**config.mk**
```make
export PLATFORM = ihp-sg13g2
export DESIGN_NAME = memory_arbiter
export DESIGN_NICKNAME = d
export VERILOG_FILES = /design/src/rtl/memory_arbiter.sv
export SDC_FILE = /design/constraint.sdc
export NUM_CORES = 1
export LEC_CHECK = 0
export ABC_CLOCK_PERIOD_IN_PS = 2150
export BUFFER_PORTS_ARGS = -buffer_cell sg13g2_buf_2
export CORE_MARGIN = 22
export CORE_UTILIZATION = 32
export CTS_CLUSTER_SIZE = 4
export DETAILED_ROUTE_END_ITERATION = 6
export PLACE_DENSITY = 0.95
export SLEW_MARGIN = 20
export SYNTH_ARGS = -nofsm -noshare
export SYNTH_HDL_FRONTEND = slang
export SYNTH_SLANG_ARGS = --single-unit
```
**constraint.sdc**
```tcl
create_clock -name CLK -period 2.15 [get_ports CLK]
set_input_delay 0.1075 -clock CLK [delete_from_list [all_inputs] [get_ports CLK]]
set_output_delay 0.1075 -clock CLK [all_outputs]
set_load 0.005 [all_outputs]
```
**src/rtl/memory_arbiter.sv**
```systemverilog
// Single-ported RAM arbiter between instruction fetch and data access.
// Data wins ties, but a bounded streak of data grants lets a waiting fetch through.
module memory_arbiter #(
    parameter int TIMEOUT     = 15,
    parameter int DSTREAK_MAX = 4
) (
    input  logic        CLK,
    input  logic        nRST,
    input  logic        iREN,
    input  logic [31:0] iaddr,
    output logic        iwait,
    output logic [31:0] iload,
    input  logic        dREN,
    input  logic        dWEN,
    input  logic [31:0] daddr,
    input  logic [31:0] dstore,
    output logic        dwait,
    output logic [31:0] dload,
    output logic        ramREN,
    output logic        ramWEN,
    output logic [31:0] ramaddr,
    output logic [31:0] ramstore,
    input  logic [31:0] ramload,
    input  logic [1:0]  ramstate,
    output logic        timeout_err
);

    localparam int TW = $clog2(TIMEOUT + 1);
    localparam int SW = $clog2(DSTREAK_MAX + 1);
    localparam logic [1:0] RS_ACCESS = 2'd2;
    localparam logic [1:0] RS_ERROR  = 2'd3;
    localparam logic [TW-1:0] TCNT_MAX   = TW'(TIMEOUT);
    localparam logic [SW-1:0] STREAK_MAX = SW'(DSTREAK_MAX);

    typedef enum logic [1:0] {
        ST_IDLE   = 2'd0,
        ST_IGRANT = 2'd1,
        ST_DGRANT = 2'd2
    } state_t;

    state_t        r_state;
    state_t        w_next;
    logic [TW-1:0] r_tcnt;
    logic [TW-1:0] w_tcnt_inc;
    logic [SW-1:0] r_dstreak;
    logic          r_terr;
    logic          w_dreq;
    logic          w_own_req;
    logic          w_granted;
    logic          w_done;
    logic          w_abort;

    assign w_dreq     = dREN | dWEN;
    assign w_granted  = (r_state != ST_IDLE);
    assign w_tcnt_inc = r_tcnt + {{(TW-1){1'b0}}, 1'b1};
    assign w_done     = w_granted & w_own_req & (ramstate == RS_ACCESS);
    // Completion takes precedence over both ERROR and the timeout limit.
    assign w_abort    = w_granted & w_own_req & ~w_done &
                        ((ramstate == RS_ERROR) | (w_tcnt_inc == TCNT_MAX));

    assign iload       = ramload;
    assign dload       = ramload;
    assign timeout_err = r_terr;

    // Live request of whichever requester currently owns the RAM.
    always_comb begin
        w_own_req = 1'b0;
        case (r_state)
            ST_IGRANT: w_own_req = iREN;
            ST_DGRANT: w_own_req = w_dreq;
            default:   w_own_req = 1'b0;
        endcase
    end

    // State register.
    always_ff @(posedge CLK or negedge nRST) begin
        if (!nRST) begin
            r_state <= ST_IDLE;
        end else begin
            r_state <= w_next;
        end
    end

    // Next-state selection with data priority limited by the streak count.
    always_comb begin
        w_next = r_state;
        case (r_state)
            ST_IDLE: begin
                if (w_dreq && ((r_dstreak < STREAK_MAX) || !iREN)) begin
                    w_next = ST_DGRANT;
                end else if (iREN) begin
                    w_next = ST_IGRANT;
                end else begin
                    w_next = ST_IDLE;
                end
            end
            ST_IGRANT, ST_DGRANT: begin
                if (!w_own_req || w_done || w_abort) begin
                    w_next = ST_IDLE;
                end else begin
                    w_next = r_state;
                end
            end
            default: w_next = ST_IDLE;
        endcase
    end

    // RAM strobes, address/data steering and requester wait flags.
    always_comb begin
        ramREN   = 1'b0;
        ramWEN   = 1'b0;
        ramaddr  = 32'h0000_0000;
        ramstore = 32'h0000_0000;
        iwait    = 1'b1;
        dwait    = 1'b1;
        case (r_state)
            ST_IGRANT: begin
                ramREN  = iREN;
                ramaddr = iaddr;
                iwait   = ~w_done;
            end
            ST_DGRANT: begin
                ramWEN   = dWEN;
                ramREN   = dREN & ~dWEN;
                ramaddr  = daddr;
                ramstore = dstore;
                dwait    = ~w_done;
            end
            default: begin
                ramREN = 1'b0;
            end
        endcase
    end

    // Grant-cycle timeout counter, held at zero outside a grant.
    always_ff @(posedge CLK or negedge nRST) begin
        if (!nRST) begin
            r_tcnt <= {TW{1'b0}};
        end else if (!w_granted || (w_next == ST_IDLE)) begin
            r_tcnt <= {TW{1'b0}};
        end else if (ramstate != RS_ACCESS) begin
            r_tcnt <= w_tcnt_inc;
        end
    end

    // Consecutive data-completion streak, reset by any fetch completion.
    always_ff @(posedge CLK or negedge nRST) begin
        if (!nRST) begin
            r_dstreak <= {SW{1'b0}};
        end else if (w_done && (r_state == ST_IGRANT)) begin
            r_dstreak <= {SW{1'b0}};
        end else if (w_done && (r_state == ST_DGRANT) && (r_dstreak != STREAK_MAX)) begin
            r_dstreak <= r_dstreak + {{(SW-1){1'b0}}, 1'b1};
        end
    end

    // One-cycle abort pulse, visible the cycle after the abort.
    always_ff @(posedge CLK or negedge nRST) begin
        if (!nRST) begin
            r_terr <= 1'b0;
        end else begin
            r_terr <= w_abort;
        end
    end

endmodule

```
==> results by group, run 1 <==
Synthesis
  • Avg Inst Size Synth: 10.29 sq um
  • Combinational family with the most area after synthesis: buffers and inverters
  • Flops & latches, synth: 10
  • Most used flip-flop cell after synthesis: dfrbpq_1
  • Yosys Warn Count: 1
  • Simple-gate share of the synthesized area: 0.2658
  • Post-Syn Instances: approximately 230
  • Mux contribution to synthesized area: 0.007574
  • Post-synthesis xor/xnor area fraction: 0.01818
  • Net Count, Synth: 368
  • Library cells used by synthesis: 26
  • Post-synthesis compound-gate area fraction: 0.1858
  • Post-Syn Area: 0.002397 sq mm
  • Sequential area share after synthesis: 0.2045

Clock network
  • Sink Count: 10
  • Clock Tree Root: buf_4
  • CTS H-tree depth: 1
  • Register clock-pin slew on the reported worst setup and hold paths: around 0.04 ns
  • CTS buffer count: 3
  • Setup repair bufs after CTS: 0
  • Cts hold-fix bufs: 0
  • Clk buf depth: 2
  • Resized Gates After CTS: 0
  • Clock Latency Late Sink: 0.17 ns
  • CTS tree: done

Die
  • Core area: 0.007185 sq mm
  • Die height: 130.5 microns
  • # IOs: 268
  • Row cnt: 22
  • Tap cells: 0
  • Chip width: 130.5 microns
  • Starting Density: 0.3336
  • Die ar.: 0.01704 sq mm

Detailed routing
  • DR WL/cell: 30.28 microns
  • Antenna Nets Post-Route: 0
  • Post-Route WL: 10,540 microns
  • Vias: 1,881
  • Drt drc: 0
  • Drt pass-1 iters: 4
  • Avg Vias per Cell: between 5 and 6
  • Initial DRC count: between 70 and 80

Global route
  • Antenna violations before repair: 0
  • Global-route wire length before repair: ~15,000 microns
  • GR Overflow Total: 0
  • Vias in the first global route: about 1.9k
  • Largest net degree at the start of global routing: 9
  • GR Util All Layers: 0.08012

Finish
  • # nets final: ~490
  • Diodes inserted: 0
  • Commonest cells after routing, fill and taps aside: buf_2, and2_1, a22oi_1
  • Design area: ~0.0035 sq mm
  • Share of layout cells above drive strength 1: 0.5086
  • Area Overhead vs Synth: 47.46%
  • Commonest non-fill, non-tap cell in the layout: buf_2

Setup path
  • Critical-path maximum fanout: 8
  • CP Data Required Time: approximately 2.0 ns
  • WP data arrival: 1.42 ns
  • Reg2reg path depth: 5
  • Reg2Reg Setup Slack: 1.02 ns
  • RR Endpoint: r_dstreak[1]
  • Critical path startpoint category: register
  • Critical path class: register to primary output
  • Worst flop-to-flop path startpoint: r_state[1]
  • Setup crit end kind: primary output

Run status
  • Status: complete, no violations

STA
  • RSZ-0062 raised after global routing: no
  • Max-fanout violation count: 0
  • Slew @ Worst Pin: 0.3278 ns
  • Peak Freq: ~660 MHz
  • Rel. slew slack: 0.8693
  • Tcrit/Tclk final: 0.7086
  • Setup tns final: 0 ns
  • Pins Over Slew Limit: 0
  • Final hold violations: 0
  • Final setup fails: 0
  • Clock skew: 0.0001813 ns
  • Minimum clock period: around 1.5 ns

Placed design
  • Port buffer count: 171
  • Routability cong.: around 0.55
  • Area after DPL: 0.003491 sq mm
  • Post-DP HPWL: 9465 microns

Power
  • Power consumption: 810.2 uW
  • Peak supply drop: about 1500 uV
  • P_leak: 253.5 nW
  • PwrDens: 229.2 mW/mm^2

Worst hold path
  • Hold Path Class: primary input to register
  • Hold-critical path endpoint: timeout_err
  • Worst hold start: ramstate[0]
  • Worst Hold Depth: 3

Job
  • MaxCap Viol Count: 0
-- metal layers --
metal	routed length, microns	track usage	vias to the layer above
Metal1	-	-	921
Metal2	6362	0.2254	857
Metal3	3700	0.1026	103
Metal4	474	0.009753	0
Metal5	0	0	-
-- layout make-up --
| cell class | instances | area, sq um |
|---|---|---|
| Sequential cell | 10 | 489.9 |
| Fill cell | 439 | 3651 |
| Timing Repair Buffer | 189 | 1682 |
| Multi-Input combinational cell | 114 | 1145 |
| Inverter | 32 | 174.2 |
| Clock buffer | 3 | 43.55 |
-- critical path, stage by stage (launching register included) --
cell      delay (ns)
dfrbpq_1        0.18
buf_1           0.13
nor2b_2         0.14
buf_1           0.19
buf_1           0.19
buf_1           0.19
a22oi_1         0.09
inv_1           0.05
buf_2           0.08
-- state kept, by name, summed over array words and instances (netlist names) --
name         count
r_dstreak        3
r_tcnt           4
timeout_err      1
r_state          2
-- synth_stat cells, types with 4 or more instances --
cell type	number	share of area
nand3_1	4	0.015
a22oi_1	33	0.15
nor2b_1	4	0.015
nand2b_1	6	0.023
or2_1	4	0.015
buf_1	72	0.22
nand2_1	5	0.015
dfrbpq_1	10	0.20
inv_1	32	0.073
nor2_1	4	0.012
and2_1	34	0.13
-- worst max path at each step --
stage	startpoint	cells after the start	slack (ns)	end
finish	r_state[1]	8	0.63	ramaddr[20]
global route	r_state[1]	8	0.47	ramaddr[16]
CTS	r_state[1]	8	0.62	ramaddr[20]
detailed placement	r_state[1]	8	0.81	ramaddr[20]
global placement	r_state[1]	8	0.89	ramaddr[18]
floorplan	r_state[0]	6	1.17	r_dstreak[2]
-- power by group --
group	switching (mW)	total, mW	internal (mW)
clock	0.0403	0.0917	0.0512
combinational	0.198	0.414	0.215
sequential	0.0201	0.305	0.285
total	0.259	0.810	0.551
-- stage by stage --
step	setup slack (ns)	utilization	hold WS [ns]	std cells
floorplan	1.169	-	0.1970	233
global placement	0.8907	0.4859	0.2150	345
detailed placement	0.8080	0.4859	0.2150	345
CTS	0.6175	0.4919	0.1207	348
global route	0.4682	0.4919	0.1303	348
finish	0.6266	0.4919	0.1261	348
-- logic make-up (layout without fill, tap and decap cells) --
family,after synthesis,after routing
buffers and inverters,109,224
XOR/XNOR,3,3
multiplexers,1,1
flip-flops,10,10
AND/OR/NAND/NOR,69,69
AO/OA/AOI/OAI,41,41
No activity file was read; power rests on OpenSTA's default activity.
==> inputs of run 2 (changes only) <==
Settings changed: ABC_CLOCK_PERIOD_IN_PS 2150 to 1400, CORE_UTILIZATION 32 to 27, PLACE_DENSITY 0.95 to 0.86.
Clock period 2.15 ns to 1.4 ns, I/O delays scaled along.
==> results by group, run 2 (synthesis gave the netlist of run 1 again) <==
Clock network
  • Cts hold-fix bufs: 0
  • CTS tree: done
  • Sink Count: 10
  • CTS buffer count: 3
  • CTS H-tree depth: 1
  • Clock Tree Root: buf_4
  • Clock Latency Late Sink: 0.17 ns
  • Clk buf depth: 2
  • Register clock-pin slew on the reported worst setup and hold paths: roughly 0.040 ns
  • Setup repair bufs after CTS: 0

Setup path
  • Critical path class: register to primary output
  • Critical-path maximum fanout: 8
  • Critical path startpoint category: register
  • Setup crit end kind: primary output
  • CP Data Required Time: 1.33 ns
  • WP data arrival: 1.20 ns

STA
  • Pins Over Slew Limit: 0
  • Rel. slew slack: 0.8810
  • RSZ-0062 raised after global routing: no
  • Final setup fails: 0
  • Setup tns final: 0 ns
  • Worst setup margin: between 0.1 and 0.15 ns
  • Clock skew: 0.002345 ns
  • Final hold violations: 0
  • Tcrit/Tclk final: 0.9081
  • Max-fanout violation count: 0
  • Peak Freq: 786.5 MHz
  • Slew @ Worst Pin: 0.2985 ns
  • Minimum clock period: around 1.3 ns

Detailed routing
  • Vias: ~1.8k
  • DR WL/cell: 28.59 microns
  • Initial DRC count: 86
  • Drt pass-1 iters: 4
  • Antenna Nets Post-Route: 0
  • Drt drc: 0
  • Post-Route WL: 9977 microns
  • Avg Vias per Cell: 5.183

Power
  • Register share of total power: 0.375
  • Power consumption: roughly 1.2 mW
  • P_leak: 339.0 nW
  • Combinational power share: 0.513
  • PwrDens: 348.8 mW/mm^2
  • P_sw: 386.4 uW
  • Clock group share of total power: 0.112
  • Sw frac: 0.3120
  • Internal power component: 851.8 uW
  • Peak supply drop: 5043 uV

Global route
  • Vias in the first global route: 1,690
  • GR Util All Layers: 0.06695
  • Antenna violations before repair: 0
  • Global-route wire length before repair: roughly 14,000 microns
  • Largest net degree at the start of global routing: 9
  • GR Overflow Total: 0

Worst hold path
  • Hold Path Class: primary input to register

Finish
  • Largest Register: r_tcnt
  • Commonest cells after routing, fill and taps aside: buf_2, and2_1, a22oi_1
  • Number of flip-flops in the largest register: 4
  • FILL cells: approximately 540
  • Share of layout cells above drive strength 1: 0.5129
  • Multi-input gate area: between 0.001 and 0.0015 sq mm
  • Diodes inserted: 0
  • # nets final: 486
  • Commonest non-fill, non-tap cell in the layout: buf_2
  • Largest registers: r_tcnt (4), r_dstreak (3), r_state (2)
  • Area Overhead vs Synth: 48.15%
  • Register Area: a little under 500 sq um

Die
  • Chip width: 138.2 microns
  • Tap cells: 0
  • # IOs: 268
  • Die ar.: 0.01910 sq mm
  • Die height: approximately 140 microns
  • Core area: 0.008535 sq mm
  • Row cnt: 24
  • Starting Density: 0.2808

Run status
  • Status: complete, no violations

Placed design
  • Place WS: 0.2665 ns
  • Port buffer count: 171
  • Post-DP HPWL: ~9000 microns
  • Routability cong.: 0.5618

Job
  • MaxCap Viol Count: 0
-- run 2: cell types whose count changed in the layout (fill, tap and decap cells not counted), sizes merged --
| cell | change |
|---|---|
| buf | +1 |
-- run 2: path summary, 6_finish.rpt --
check,startpoint,end,slack [ns],depth (start not counted)
max,r_state[1],ramaddr[19],0.13,7
min,ramstate[0],timeout_err,0.09,3
max reg2reg,r_state[1],r_dstreak[2],0.27,5
min reg2reg,r_tcnt[0],r_tcnt[0],0.32,1
max in group asynchronous,nRST,r_tcnt[1],1.06,2
min in group asynchronous,nRST,r_dstreak[0],0.13,1
-- run 2: per-stage QoR --
stage | utilization | cells | hold slack (ns) | area (sq um)
2_1_floorplan | - | 233 | 0.1595 | 2397
3_3_place_gp | 0.4107 | 346 | 0.1400 | 3505
3_5_place_dp | 0.4107 | 346 | 0.1400 | 3505
4_1_cts | 0.4158 | 349 | 0.08617 | 3549
5_1_grt | 0.4160 | 349 | 0.1016 | 3551
6_report | 0.4160 | 349 | 0.09103 | 3551
-- run 2: final cells by class --
| cell class | count | share of cell area |
|---|---|---|
| Clock buffer | 3 | 0.01226 |
| Inverter | 32 | 0.04905 |
| Multi-Input combinational cell | 114 | 0.3224 |
| Sequential cell | 10 | 0.1380 |
| Timing Repair Buffer | 190 | 0.4783 |
-- run 2: worst max-delay path: stages, from the launching register on --
cell and delay, ns:
dfrbpq_1 0.18, buf_1 0.13, nor2b_2 0.16, buf_4 0.17, buf_1 0.16, a22oi_1 0.10, inv_1 0.05, buf_2 0.08
-- run 2: power by group through the flow --
stage	logic (mW)	registers (mW)	clock network, mW
after floorplan	0.337	0.461	0
after global placement	0.621	0.467	0
after detailed placement	0.635	0.469	0
after CTS	0.639	0.464	0.142
after global routing	0.698	0.468	0.150
final	0.635	0.464	0.139
-- run 2: repair_timing --
action                                  4_1_cts  5_1_grt
gates resized for setup                       0        1
endpoints found under the setup margin        0        8
endpoints found under the hold margin         0        0
-- run 2: per-layer routing --
layer | share of wire | track usage | wire (microns) | vias up
Metal5 | 0 | 0 | 0 | -
Metal4 | 0.047 | 0.006571 | 471 | 0
Metal3 | 0.33 | 0.07764 | 3338 | 73
Metal2 | 0.62 | 0.2008 | 6167 | 809
Metal1 | - | - | - | 927
==> inputs of run 3 (changes only) <==
Settings changed: ABC_CLOCK_PERIOD_IN_PS 1400 to 1200, CORE_UTILIZATION 27 to 30, PLACE_DENSITY 0.86 to 0.91, SLEW_MARGIN 20 to 0.
Clock period 1.4 ns to 1.2 ns, I/O delays scaled along.
==> results by group, run 3 (synthesis gave the netlist of run 1 again) <==
Setup path
  • Setup crit end kind: primary output
  • Reg2reg path depth: 5
  • Largest stage delay on the critical path: 0.26 ns
  • Worst flop-to-flop path startpoint: r_state[1]
  • CP Data Required Time: 1.14 ns
  • RR Endpoint: r_dstreak[0]
  • WP buf/inv: 2
  • CP Cell Sequence: buf_1 -> nor2b_2 -> a22oi_1 -> nor2_2 -> nand2_1 -> buf_2
  • Critical path startpoint category: register
  • WP data arrival: 1.07 ns
  • Critical path class: register to primary output
  • Cell family with most CP delay: compound AO/OA/AOI/OAI gates
  • Max stage delay cell, worst path: a22oi_1
  • Reg2Reg Setup Slack: 0.17 ns
  • Critical-path maximum fanout: 8

Detailed routing
  • Drt drc: 0
  • Avg Vias per Cell: 5.350
  • Vias: 1,910
  • Drt pass-1 iters: 4
  • Antenna Nets Post-Route: 0
  • DR WL/cell: 29.10 microns
  • Post-Route WL: roughly 10,000 microns
  • Initial DRC count: roughly 110

Global route
  • Global-route wire length before repair: 14,530 microns
  • Antenna violations before repair: 0
  • Largest net degree at the start of global routing: 9
  • Vias in the first global route: 1,914
  • GR Util All Layers: 0.07596
  • GR Overflow Total: 0

STA
  • Max-fanout violation count: 0
  • Final hold violations: 0
  • Hold slack: 0.07452 ns
  • Peak Freq: 887.6 MHz
  • Slew @ Worst Pin: 0.3087 ns
  • Pins Over Slew Limit: 0
  • Clock skew: 0.002453 ns
  • Worst setup margin: 0.07337 ns
  • Final setup fails: 0
  • Minimum clock period: about 1.1 ns
  • Tcrit/Tclk final: 0.9389
  • Setup tns final: 0 ns
  • Rel. slew slack: 0.8769
  • RSZ-0062 raised after global routing: no

Clock network
  • Clock Tree Root: buf_4
  • Clock Latency Late Sink: ~0.17 ns
  • CTS buffer count: 3
  • Register clock-pin slew on the reported worst setup and hold paths: 0.04 ns
  • Cts hold-fix bufs: 0
  • CTS H-tree depth: 1
  • Clk buf depth: 2
  • CTS tree: done
  • Sink Count: 10

Finish
  • Number of flip-flops in the largest register: 4
  • Area Overhead vs Synth: 50.79%
  • Diodes inserted: 0
  • FILL cells: 507
  • Multi-input gate area: 0.001145 sq mm
  • # nets final: 494
  • Commonest non-fill, non-tap cell in the layout: buf_2
  • Post-Layout Cell Count: 357
  • Largest registers: r_tcnt (4), r_dstreak (3), r_state (2)
  • Register Area: 489.9 sq um
  • Share of layout cells above drive strength 1: 0.5182
  • Largest Register: r_tcnt
  • Commonest cells after routing, fill and taps aside: buf_2, and2_1, a22oi_1

Die
  • Row cnt: 23
  • Starting Density: 0.3088
  • Die ar.: approximately 0.018 sq mm
  • # IOs: around 270
  • Die height: 133.4 microns
  • Core area: 0.007762 sq mm
  • Chip width: ~130 microns
  • Tap cells: 0

Power
  • Peak supply drop: about 3900 uV
  • Combinational power share: 0.520
  • PwrDens: just over 400 mW/mm^2
  • Clock group share of total power: 0.108
  • P_sw: 460.4 uW
  • Internal power component: approximately 1 mW
  • Power consumption: 1.472 mW
  • Sw frac: 0.3127
  • Register share of total power: 0.371
  • P_leak: 280.5 nW

Placed design
  • Routability cong.: about 0.57
  • Post-DP HPWL: 9315 microns
  • Port buffer count: 171
  • Dpl cells: 350
  • Place WS: 0.1651 ns

Worst hold path
  • Worst Hold Depth: 3
  • Hold-critical path endpoint: r_state[0]
  • Hold Path Class: primary input to register
  • Worst hold start: iREN

Run status
  • Status: complete, no violations

Job
  • MaxCap Viol Count: 0
run 3: cell count changes in the layout (fill, tap and decap cells not counted), sizes merged:
| cell | change |
|---|---|
| buf | +8 |
run 3: per-layer routing:
metal | wire length (microns) | global-route usage | vias to the layer above
Metal5 | 0 | 0 | -
Metal4 | 298 | 0.006421 | 0
Metal3 | 3829 | 0.09892 | 73
Metal2 | 6261 | 0.2148 | 895
Metal1 | - | - | 942
run 3: area by class of cell:
class | instances | area share
timing repair buffer | 198 | 0.4874
inverter | 32 | 0.04819
multi-input combinational | 114 | 0.3168
clock buffer | 3 | 0.01205
sequential | 10 | 0.1355
run 3: tightest hold or removal path: cells and delay by family:
kind / cells / cell delay [ns]
AND/OR/NAND/NOR: 1 / 0.04
AO/OA/AOI/OAI: 1 / 0.04
buffers and inverters: 1 / 0.07
run 3: metrics by stage:
| stage | util | instance area [sq um] |
|---|---|---|
| 6_report | 0.4656 | 3614 |
| 5_1_grt | 0.4656 | 3614 |
| 4_1_cts | 0.4610 | 3578 |
| 2_1_floorplan | - | 2397 |
| 3_3_place_gp | 0.4544 | 3527 |
| 3_5_place_dp | 0.4544 | 3527 |
run 3: worst max path at each step:
stage | from | to | slack [ns] | cells after the start
3_5_place_dp | r_state[1] | ramaddr[20] | 0.17 | 7
5_1_grt | r_state[1] | dwait | 0.01 | 6
6_report | r_state[1] | dwait | 0.07 | 6
2_1_floorplan | r_state[0] | r_dstreak[2] | 0.22 | 6
4_1_cts | r_state[0] | ramaddr[9] | 0.003 | 6
3_3_place_gp | r_state[1] | ramaddr[20] | 0.20 | 6
run 3: repair_timing:
item,in CTS,in global routing
setup buffers,0,4
resized for setup,4,3
endpoints found under the setup margin,17,49
run 3: power groups by stage:
stage / registers, mW / clock network, mW / logic (mW)
floorplan: 0.538 / 0 / 0.393
global placement: 0.546 / 0 / 0.730
detailed placement: 0.550 / 0 / 0.748
CTS: 0.545 / 0.162 / 0.756
global route: 0.550 / 0.174 / 0.839
finish: 0.546 / 0.160 / 0.766
